--- config.mk ---
export PLATFORM = ihp-sg13g2
export DESIGN_NAME = uart_tx
export DESIGN_NICKNAME = d
export VERILOG_FILES = /design/src/rtl/uart_pkg.sv /design/src/rtl/uart_tx_fifo.sv /design/src/rtl/uart_tx.sv
export SDC_FILE = /design/constraint.sdc
export NUM_CORES = 1
export LEC_CHECK = 0
export BUFFER_PORTS_ARGS = -buffer_cell sg13g2_buf_2
export CAP_MARGIN = 5
export CORE_ASPECT_RATIO = 0.5
export CORE_MARGIN = 22
export CORE_UTILIZATION = 39
export CTS_BUF_LIST = sg13g2_buf_4 sg13g2_buf_8
export DETAILED_ROUTE_END_ITERATION = 8
export GPL_TIMING_DRIVEN = 0
export HOLD_SLACK_MARGIN = 0.15
export PLACE_DENSITY = 0.6
export SETUP_SLACK_MARGIN = 0.2
export SYNTH_ARGS = -nofsm -noshare
export SYNTH_HDL_FRONTEND = slang
export SYNTH_SLANG_ARGS = --single-unit
--- constraint.sdc ---
create_clock -name sys_clk -period 1.35 [get_ports sys_clk]
set_input_delay 0 -clock sys_clk [delete_from_list [all_inputs] [get_ports sys_clk]]
set_output_delay 0 -clock sys_clk [all_outputs]
set_load 0.02 [all_outputs]
--- src/rtl/uart_pkg.sv ---
// Shared UART definitions: frame geometry, TX state encoding and baud divisor helper.
package uart_pkg;

  localparam int unsigned DATA_BITS  = 8;
  localparam int unsigned FIFO_DEPTH = 8;

  typedef enum logic [1:0] {
    IDLE  = 2'd0,
    START = 2'd1,
    DATA  = 2'd2,
    STOP  = 2'd3
  } tx_state_t;

  // Integer divisor shared by transmitter and receiver so both agree on bit timing.
  function automatic int unsigned clks_per_bit(input int unsigned clock_freq,
                                               input int unsigned baudrate);
    return clock_freq / baudrate;
  endfunction

endpackage

--- src/rtl/uart_tx_fifo.sv ---
// Synchronous FIFO with occupancy count; push ignored when full, pop ignored when empty.
module uart_tx_fifo #(
  parameter int unsigned DEPTH = 8,
  parameter int unsigned WIDTH = 8,
  parameter int unsigned CNT_W = $clog2(DEPTH + 1)
) (
  input  logic             clk,
  input  logic             rst_n,
  input  logic             push,
  input  logic [WIDTH-1:0] wr_data,
  input  logic             pop,
  output logic [WIDTH-1:0] rd_data_c,
  output logic             full_c,
  output logic             empty_c,
  output logic [CNT_W-1:0] count
);

  localparam int unsigned PTR_W = (DEPTH > 1) ? $clog2(DEPTH) : 1;

  logic [WIDTH-1:0] mem_q [DEPTH];
  logic [PTR_W-1:0] wr_ptr_q, wr_ptr_d;
  logic [PTR_W-1:0] rd_ptr_q, rd_ptr_d;
  logic [CNT_W-1:0] count_q, count_d;
  logic             do_push, do_pop;

  // Explicit wrap so non-power-of-two depths also work.
  function automatic logic [PTR_W-1:0] ptr_inc(input logic [PTR_W-1:0] p);
    return (p == PTR_W'(DEPTH - 1)) ? '0 : p + PTR_W'(1);
  endfunction

  assign full_c    = (count_q == CNT_W'(DEPTH));
  assign empty_c   = (count_q == '0);
  assign do_push   = push && !full_c;
  assign do_pop    = pop && !empty_c;
  assign rd_data_c = mem_q[rd_ptr_q];
  assign count     = count_q;

  always_comb begin
    wr_ptr_d = wr_ptr_q;
    rd_ptr_d = rd_ptr_q;
    count_d  = count_q;
    if (do_push) wr_ptr_d = ptr_inc(wr_ptr_q);
    if (do_pop)  rd_ptr_d = ptr_inc(rd_ptr_q);
    if (do_push && !do_pop) begin
      count_d = count_q + CNT_W'(1);
    end else if (do_pop && !do_push) begin
      count_d = count_q - CNT_W'(1);
    end
  end

  always_ff @(posedge clk) begin
    if (!rst_n) begin
      wr_ptr_q <= '0;
      rd_ptr_q <= '0;
      count_q  <= '0;
    end else begin
      wr_ptr_q <= wr_ptr_d;
      rd_ptr_q <= rd_ptr_d;
      count_q  <= count_d;
    end
  end

  // Storage needs no reset: pointers and count define what is valid.
  always_ff @(posedge clk) begin
    if (do_push) mem_q[wr_ptr_q] <= wr_data;
  end

endmodule

--- src/rtl/uart_tx.sv ---
// 8N1 UART transmitter fed from an 8-deep byte FIFO; tx is driven straight from a flop.
module uart_tx
  import uart_pkg::*;
#(
  parameter int unsigned BAUDRATE   = 115200,
  parameter int unsigned CLOCK_FREQ = 27000000
) (
  input  logic       sys_clk,
  input  logic       sys_rst_n,
  input  logic [7:0] in_data,
  input  logic       in_valid,
  output logic       in_ready,
  output logic       tx,
  output logic       busy,
  output logic [3:0] fifo_count
);

  localparam int unsigned CLKS_PER_BIT = clks_per_bit(CLOCK_FREQ, BAUDRATE);
  localparam int unsigned CNT_W        = (CLKS_PER_BIT > 2) ? $clog2(CLKS_PER_BIT) : 1;
  localparam int unsigned IDX_W        = $clog2(DATA_BITS);

  if (CLKS_PER_BIT < 2) begin : g_cpb_check
    $error("uart_tx: CLOCK_FREQ / BAUDRATE must be at least 2");
  end

  tx_state_t              state_q, state_d;
  logic [CNT_W-1:0]       baud_cnt_q, baud_cnt_d;
  logic [IDX_W-1:0]       bit_idx_q, bit_idx_d;
  logic [DATA_BITS-1:0]   shift_q, shift_d;
  logic                   tx_q, tx_d;
  logic                   pop_c;
  logic                   bit_done_c;
  logic [DATA_BITS-1:0]   head_data_c;
  logic                   fifo_full_c, fifo_empty_c;

  uart_tx_fifo #(
    .DEPTH (FIFO_DEPTH),
    .WIDTH (DATA_BITS),
    .CNT_W (4)
  ) u_fifo (
    .clk       (sys_clk),
    .rst_n     (sys_rst_n),
    .push      (in_valid),
    .wr_data   (in_data),
    .pop       (pop_c),
    .rd_data_c (head_data_c),
    .full_c    (fifo_full_c),
    .empty_c   (fifo_empty_c),
    .count     (fifo_count)
  );

  assign bit_done_c = (baud_cnt_q == CNT_W'(CLKS_PER_BIT - 1));
  assign in_ready   = !fifo_full_c;
  assign busy       = (state_q != IDLE) || !fifo_empty_c;
  assign tx         = tx_q;

  // Next-state: loading a byte drives the start bit on the same edge, so STOP can chain directly.
  always_comb begin
    state_d    = state_q;
    baud_cnt_d = baud_cnt_q + CNT_W'(1);
    bit_idx_d  = bit_idx_q;
    shift_d    = shift_q;
    tx_d       = tx_q;
    pop_c      = 1'b0;
    unique case (state_q)
      IDLE: begin
        baud_cnt_d = '0;
        tx_d       = 1'b1;
        if (!fifo_empty_c) begin
          pop_c   = 1'b1;
          shift_d = head_data_c;
          tx_d    = 1'b0;
          state_d = START;
        end
      end
      START: begin
        if (bit_done_c) begin
          baud_cnt_d = '0;
          bit_idx_d  = '0;
          tx_d       = shift_q[0];
          state_d    = DATA;
        end
      end
      DATA: begin
        if (bit_done_c) begin
          baud_cnt_d = '0;
          if (bit_idx_q == IDX_W'(DATA_BITS - 1)) begin
            tx_d    = 1'b1;
            state_d = STOP;
          end else begin
            bit_idx_d = bit_idx_q + IDX_W'(1);
            shift_d   = shift_q >> 1;
            tx_d      = shift_q[1];
          end
        end
      end
      STOP: begin
        if (bit_done_c) begin
          baud_cnt_d = '0;
          if (!fifo_empty_c) begin
            pop_c   = 1'b1;
            shift_d = head_data_c;
            tx_d    = 1'b0;
            state_d = START;
          end else begin
            tx_d    = 1'b1;
            state_d = IDLE;
          end
        end
      end
      default: begin
        baud_cnt_d = '0;
        tx_d       = 1'b1;
        state_d    = IDLE;
      end
    endcase
  end

  always_ff @(posedge sys_clk) begin
    if (!sys_rst_n) begin
      state_q    <= IDLE;
      baud_cnt_q <= '0;
      bit_idx_q  <= '0;
      shift_q    <= '0;
      tx_q       <= 1'b1;
    end else begin
      state_q    <= state_d;
      baud_cnt_q <= baud_cnt_d;
      bit_idx_q  <= bit_idx_d;
      shift_q    <= shift_d;
      tx_q       <= tx_d;
    end
  end

endmodule

* After elaboration in Yosys (flattened, before gate mapping)
Memory sizes are Yosys's and may differ from the RTL's. A register that Yosys moved wholly into a read port is not among the register bits.
Cells that the tools add are included.
** Storage, ports and cells
- Memory bits (writable) :: 64
- Flip-flop bits (word level) :: 32
- Memories kept :: 1
- Output and inout port bits :: 7
- Input bits :: 11
** Memories
- u_fifo.mem_q :: words 8, width 8, read ports 1, clocked after memory_dff 1, wr ports 1, RTL line uart_tx_fifo.sv:20 : logic [WIDTH-1:0] mem_q [DEPTH];
** Cells by class
- Reduce and logical (&&, ||, !) cells :: 20
- Add/sub/neg operators :: 6
- Eq/ne operators :: 14
- Muxes and demuxes :: 35
** Operator list (number)
- $mux 8 :: 5
- $pmux 8 s3 :: 1
- $mux 3 :: 7
- $pmux 8 s2 :: 1
- $ne 2x2->1 const B :: 6
- $mux 1 :: 10
- $mux 2 :: 5
- $add 3x1->3 const B :: 3
- $eq 3x3->1 const B :: 3
- $add 8x1->8 const B :: 1
- $eq 8x8->1 const B :: 1
- $mux 4 :: 2
- $pmux 2 s4 :: 1
- $reduce_and 4->1 :: 2
- $pmux 3 s2 :: 1
- $reduce_bool 2->1 :: 3
- $reduce_and 5->1 :: 1
- $add 4x1->4 const B :: 1
- $eq 2x2->1 const B :: 2
- $eq 4x4->1 const B :: 1
- $logic_and 1x1->1 :: 4
- $logic_not 1->1 :: 4
- $logic_not 4->1 :: 1
- $pmux 1 s4 :: 1
- other kinds (8) :: 8

* Depth between registers and ports, before layout
- Depth after elaboration :: 8
- Mapped depth :: 9
- Mapped depth without buffers :: 5

* Hierarchy
Synthesis repeated with hierarchy kept, for this count alone.
** Unflattened totals
- Cells, all modules :: 391
- Area, all modules :: 8957.6 µm²
** Modules (own cells, without submodules)
- uart_tx_fifo :: cells an instance 255, instances 1, area each 6604.4 µm²
- uart_tx :: cells an instance 136, instances 1, area each 2353.2 µm²

* Least setup slack after synthesis
No wires, ideal clock.
- Path kind :: register to register
- Start :: reg u_fifo.count_q[3] (netlist: u_fifo.count[3])
- End :: reg u_fifo.count_q[2] (netlist: u_fifo.count[2])
- Stages on the path, launching flop included :: 9
- Setup time :: 122 ps
- Slack :: 73 ps
- Buffers on the path :: 3
- Arrival time :: 1155 ps
- Data required time :: 1228 ps
- Path through :: dfrbpq_1 buf_8 or4_1 buf_4 and3_2 a21o_1 buf_2 a22oi_1 mux2_1
** On the way
- Cells in the longest elaborated chain, start to end :: 8
** RTL lines
- from (decl) :: RTL line uart_tx_fifo.sv:23 : logic [CNT_W-1:0] count_q, count_d;
- from (signal assigned) :: RTL line uart_tx_fifo.sv:59 : count_q <= count_d;
- $logic_not 4->1 :: RTL line uart_tx_fifo.sv:32 : assign empty_c = (count_q == '0);
- $mux 1 :: RTL line uart_tx.sv:69, uart_tx.sv:100
- $mux 1 :: RTL line uart_tx.sv:98 : if (bit_done_c) begin
- $pmux 1 s2 :: RTL line uart_tx.sv:65 : unique case (state_q)
- $logic_and 1x1->1 :: RTL line uart_tx_fifo.sv:34 : assign do_pop = pop && !empty_c;
- $logic_not 1->1 :: RTL line uart_tx_fifo.sv:44 : if (do_push && !do_pop) begin
- $logic_and 1x1->1 :: RTL line uart_tx_fifo.sv:44
- $mux 4 / $reduce_bool 2->1 (equally long branches)
Parallel ways exist; a longest one is shown, timed or not.
A chain may end at the register's enable or synchronous reset.

* Worst setup path in the final report
- Start :: reg u_fifo.count_q[0] (netlist: u_fifo.count[0])
- End :: reg u_fifo.count_q[2] (netlist: u_fifo.count[2])
The elaborated chain is that of the path after synthesis.

==> metrics.yaml <==
flow_run:
  maxCapViolCount: 0
die:
  initial_core_util_pct: 39.4
  num_rows: 28
  dieArea_um2: 38900
  die_w_um: 258
  ios: 18
  taps: 0
  die_h_um: 151
  coreArea_um2: 22600
cells_and_area:
  nNetsFinal: 614
  multi_input_area_um2: 3670
  final-instance-count-excl-fill: 614
  seqCellArea_um2: 4870
  final.fill_count: 1258
  n_antenna_cell: 0
  syn_to_final_growth_pct: 27.0
  drive_gt1_share_pct: 17.8
critical_path:
  slowest_stage: "or4_1"
  endpoint_kind: "flip-flop"
  critPathBufInv: 2
  required_ps: 1470
  cp_top_family: "compound AO/OA/AOI/OAI gates"
  cp.arrival_ps: 1420
  crit_top_cell: "buf_8"
  crit_chain: "buf_8 -> or4_1 -> buf_8 -> and3_2 -> a221oi_1 -> a22oi_1 -> mux2_1"
  slowest_delay_ps: 220
  crit_type: "reg -> reg"
  critical_path.max_fanout: 5
  start_kind: "flip-flop"
placement:
  hpwlAfterDp_mm: 9.99
  port_buffers: 8
  place_congestion: 0.457
  dp_slack_ps: -316
  dp_cells: 531
grt:
  grt.total_usage_pct: 5.43
  antenna_found_initial: 0
  grt_start_max_net_pins: 17
  grt_pass1_wl_mm: 23.8
  overflow: 0
  grt_pass1_vias: 3567
sta:
  worst_pin_slew_ps: 222
  finalCritPeriodShare_pct: 96.2
  rsz0062_at_grt: "yes"
  drv_slew: 0
  skew_ps: 5.01
  period_needed_ps: 1300
  fmax_mhz: 770
  final-setup-viol-count: 0
  hold_violations: 0
  slew_headroom_pct: 91.1
  drv_fanout: 1
  setup_slack_ps: 50.7
  hold_ws_ps: 311
routing:
  drc_errors: 0
  dr.pass1.iters: 4
  routed_wirelength_mm: 15.3
  viasPerCell: 5.58
  ant_nets: 0
  wl_per_cell_um: 24.9
  vias: 3425
  drt_iter0_drc: 139
synth:
  ys_ff_latch: 99
  synth_ff_type: "dfrbpq_1"
  yosys.area.top_type: "dfrbpq_1"
  yosysSeqAreaShare_pct: 54.4
  yosys_warnings: 1
  synthCells: 412
  ys_top_cells_by_area: "dfrbpq_1 (54%), mux2_1 (14%), mux4_1 (6.8%), o21ai_1 (3.1%), nand3_1 (1.9%)"
  syn_avg_cell_area_um2: 21.6
  synth_top_area_share_pct: 54.4
  yosysMostFrequentCell: "dfrbpq_1"
  synthTopCellsByCount: "dfrbpq_1 (99), mux2_1 (71), o21ai_1 (30)"
  syn_area_um2: 8910
  ys_types: 33
clock_tree:
  numCtsBuffers: 17
  cts_buffer_depth: 2
  clk_latency_ps: 230
  clk_pin_slew_ps: 30
  cts_root_buf: "buf_8"
  cts_tree: "built"
  cts_sinks: 99
  cts_max_level: 4
pwr:
  p_per_area_nw_per_um2: 915
  p_leak_uw: 0.781
  irDropWorstVdd_uv: 8920
min_path:
  hold_class: "reg -> reg"
run_status:
  violations: "fanout limit"
  status: "finished, violations left"
layer usage:
metal	vias up	routed length [um]	track usage, %
Metal5	-	0	0
Metal4	0	312	0
Metal3	60	7030	8.97
Metal2	1520	7970	13.3
Metal1	1845	-	-
power by group:
part / switching (uW) / internal (uW) / total [uW]
Clock: 768 / 948 / 1720
Combinational: 1310 / 1970 / 3280
Sequential: 286 / 5080 / 5360
through the flow:
step / instance area (um2) / total power [uW] / util, % / setup TNS, ps
after global placement: 9700 / 7740 / 42.9 / -86.8
after floorplan: 9630 / 7230 / - / 0
after detailed placement: 9800 / 7810 / 43.3 / -3790
after CTS: 11000 / 10000 / 48.5 / 0
final: 11300 / 10400 / 50.1 / 0
after global routing: 11300 / 10800 / 50.1 / -48.4
registers in the layout, summed over array words and instances (netlist names), named ones only:
register and flops:
u_fifo.wr_ptr_q 3, tx 1, u_fifo.count 4, baud_cnt_q 8, state_q 2, u_fifo.rd_ptr_q 3, u_fifo.mem_q 64, shift_q 8
bit_idx_q 3
what timing repair did:
item	in CTS	in global routing
setup buffers	28	15
resized for setup	55	36
hold buffers	10	0
endpoints found under the setup margin	94	98
pin swaps	20	21
hold endpoints to repair	70	0
worst register-to-register path: cells and delay by family, from the launching register on:
kind | cells | stage delay, ps
multiplexers | 1 | 150
buffers and inverters | 2 | 170
AND/OR/NAND/NOR | 2 | 320
flip-flops | 1 | 190
AO/OA/AOI/OAI | 2 | 350
cell type report:
class	instances	area share [%]
Sequential cell	99	43.0
Clock buffer	17	3.54
Clock inverter	13	0.625
Multi-Input combinational cell	261	32.4
Buffer	37	5.00
Inverter	14	0.737
Tie cell	99	6.35
Timing Repair Buffer	74	8.32
kinds of logic after synthesis:
family	after synthesis	share of synthesized area (%)
flops	99	54.4
compound gates	54	6.15
other cells	1	0.0814
mux	88	21.5
xor+xnor	11	1.79
buf+inv	51	5.33
simple gates	108	10.7
layout by cell type, fill, tap and decap left out, drive strengths merged, types with 4 or more instances in the layout:
cell type    instances
mux4                16
a21o                 6
nand2b              10
o21ai               30
inv                 27
nand3               19
dfrbpq              99
tiehi               99
nand2               20
xor2                 4
nand4                9
buf                118
nor2b                4
and2                15
mux2                72
nor2                20
xnor2                7
a21oi               13
dlygate4sd3         10
path summary, 6_finish.rpt:
path / end / slack, ps / cells after the start / start
max: u_fifo.count[2] / 50 / 7 / u_fifo.count[0]
min: bit_idx_q[2] / 310 / 2 / bit_idx_q[2]
max reg2reg: u_fifo.count[2] / 50 / 7 / u_fifo.count[0]
min reg2reg: bit_idx_q[2] / 310 / 2 / bit_idx_q[2]
Power figures use the tool's default switching activity.
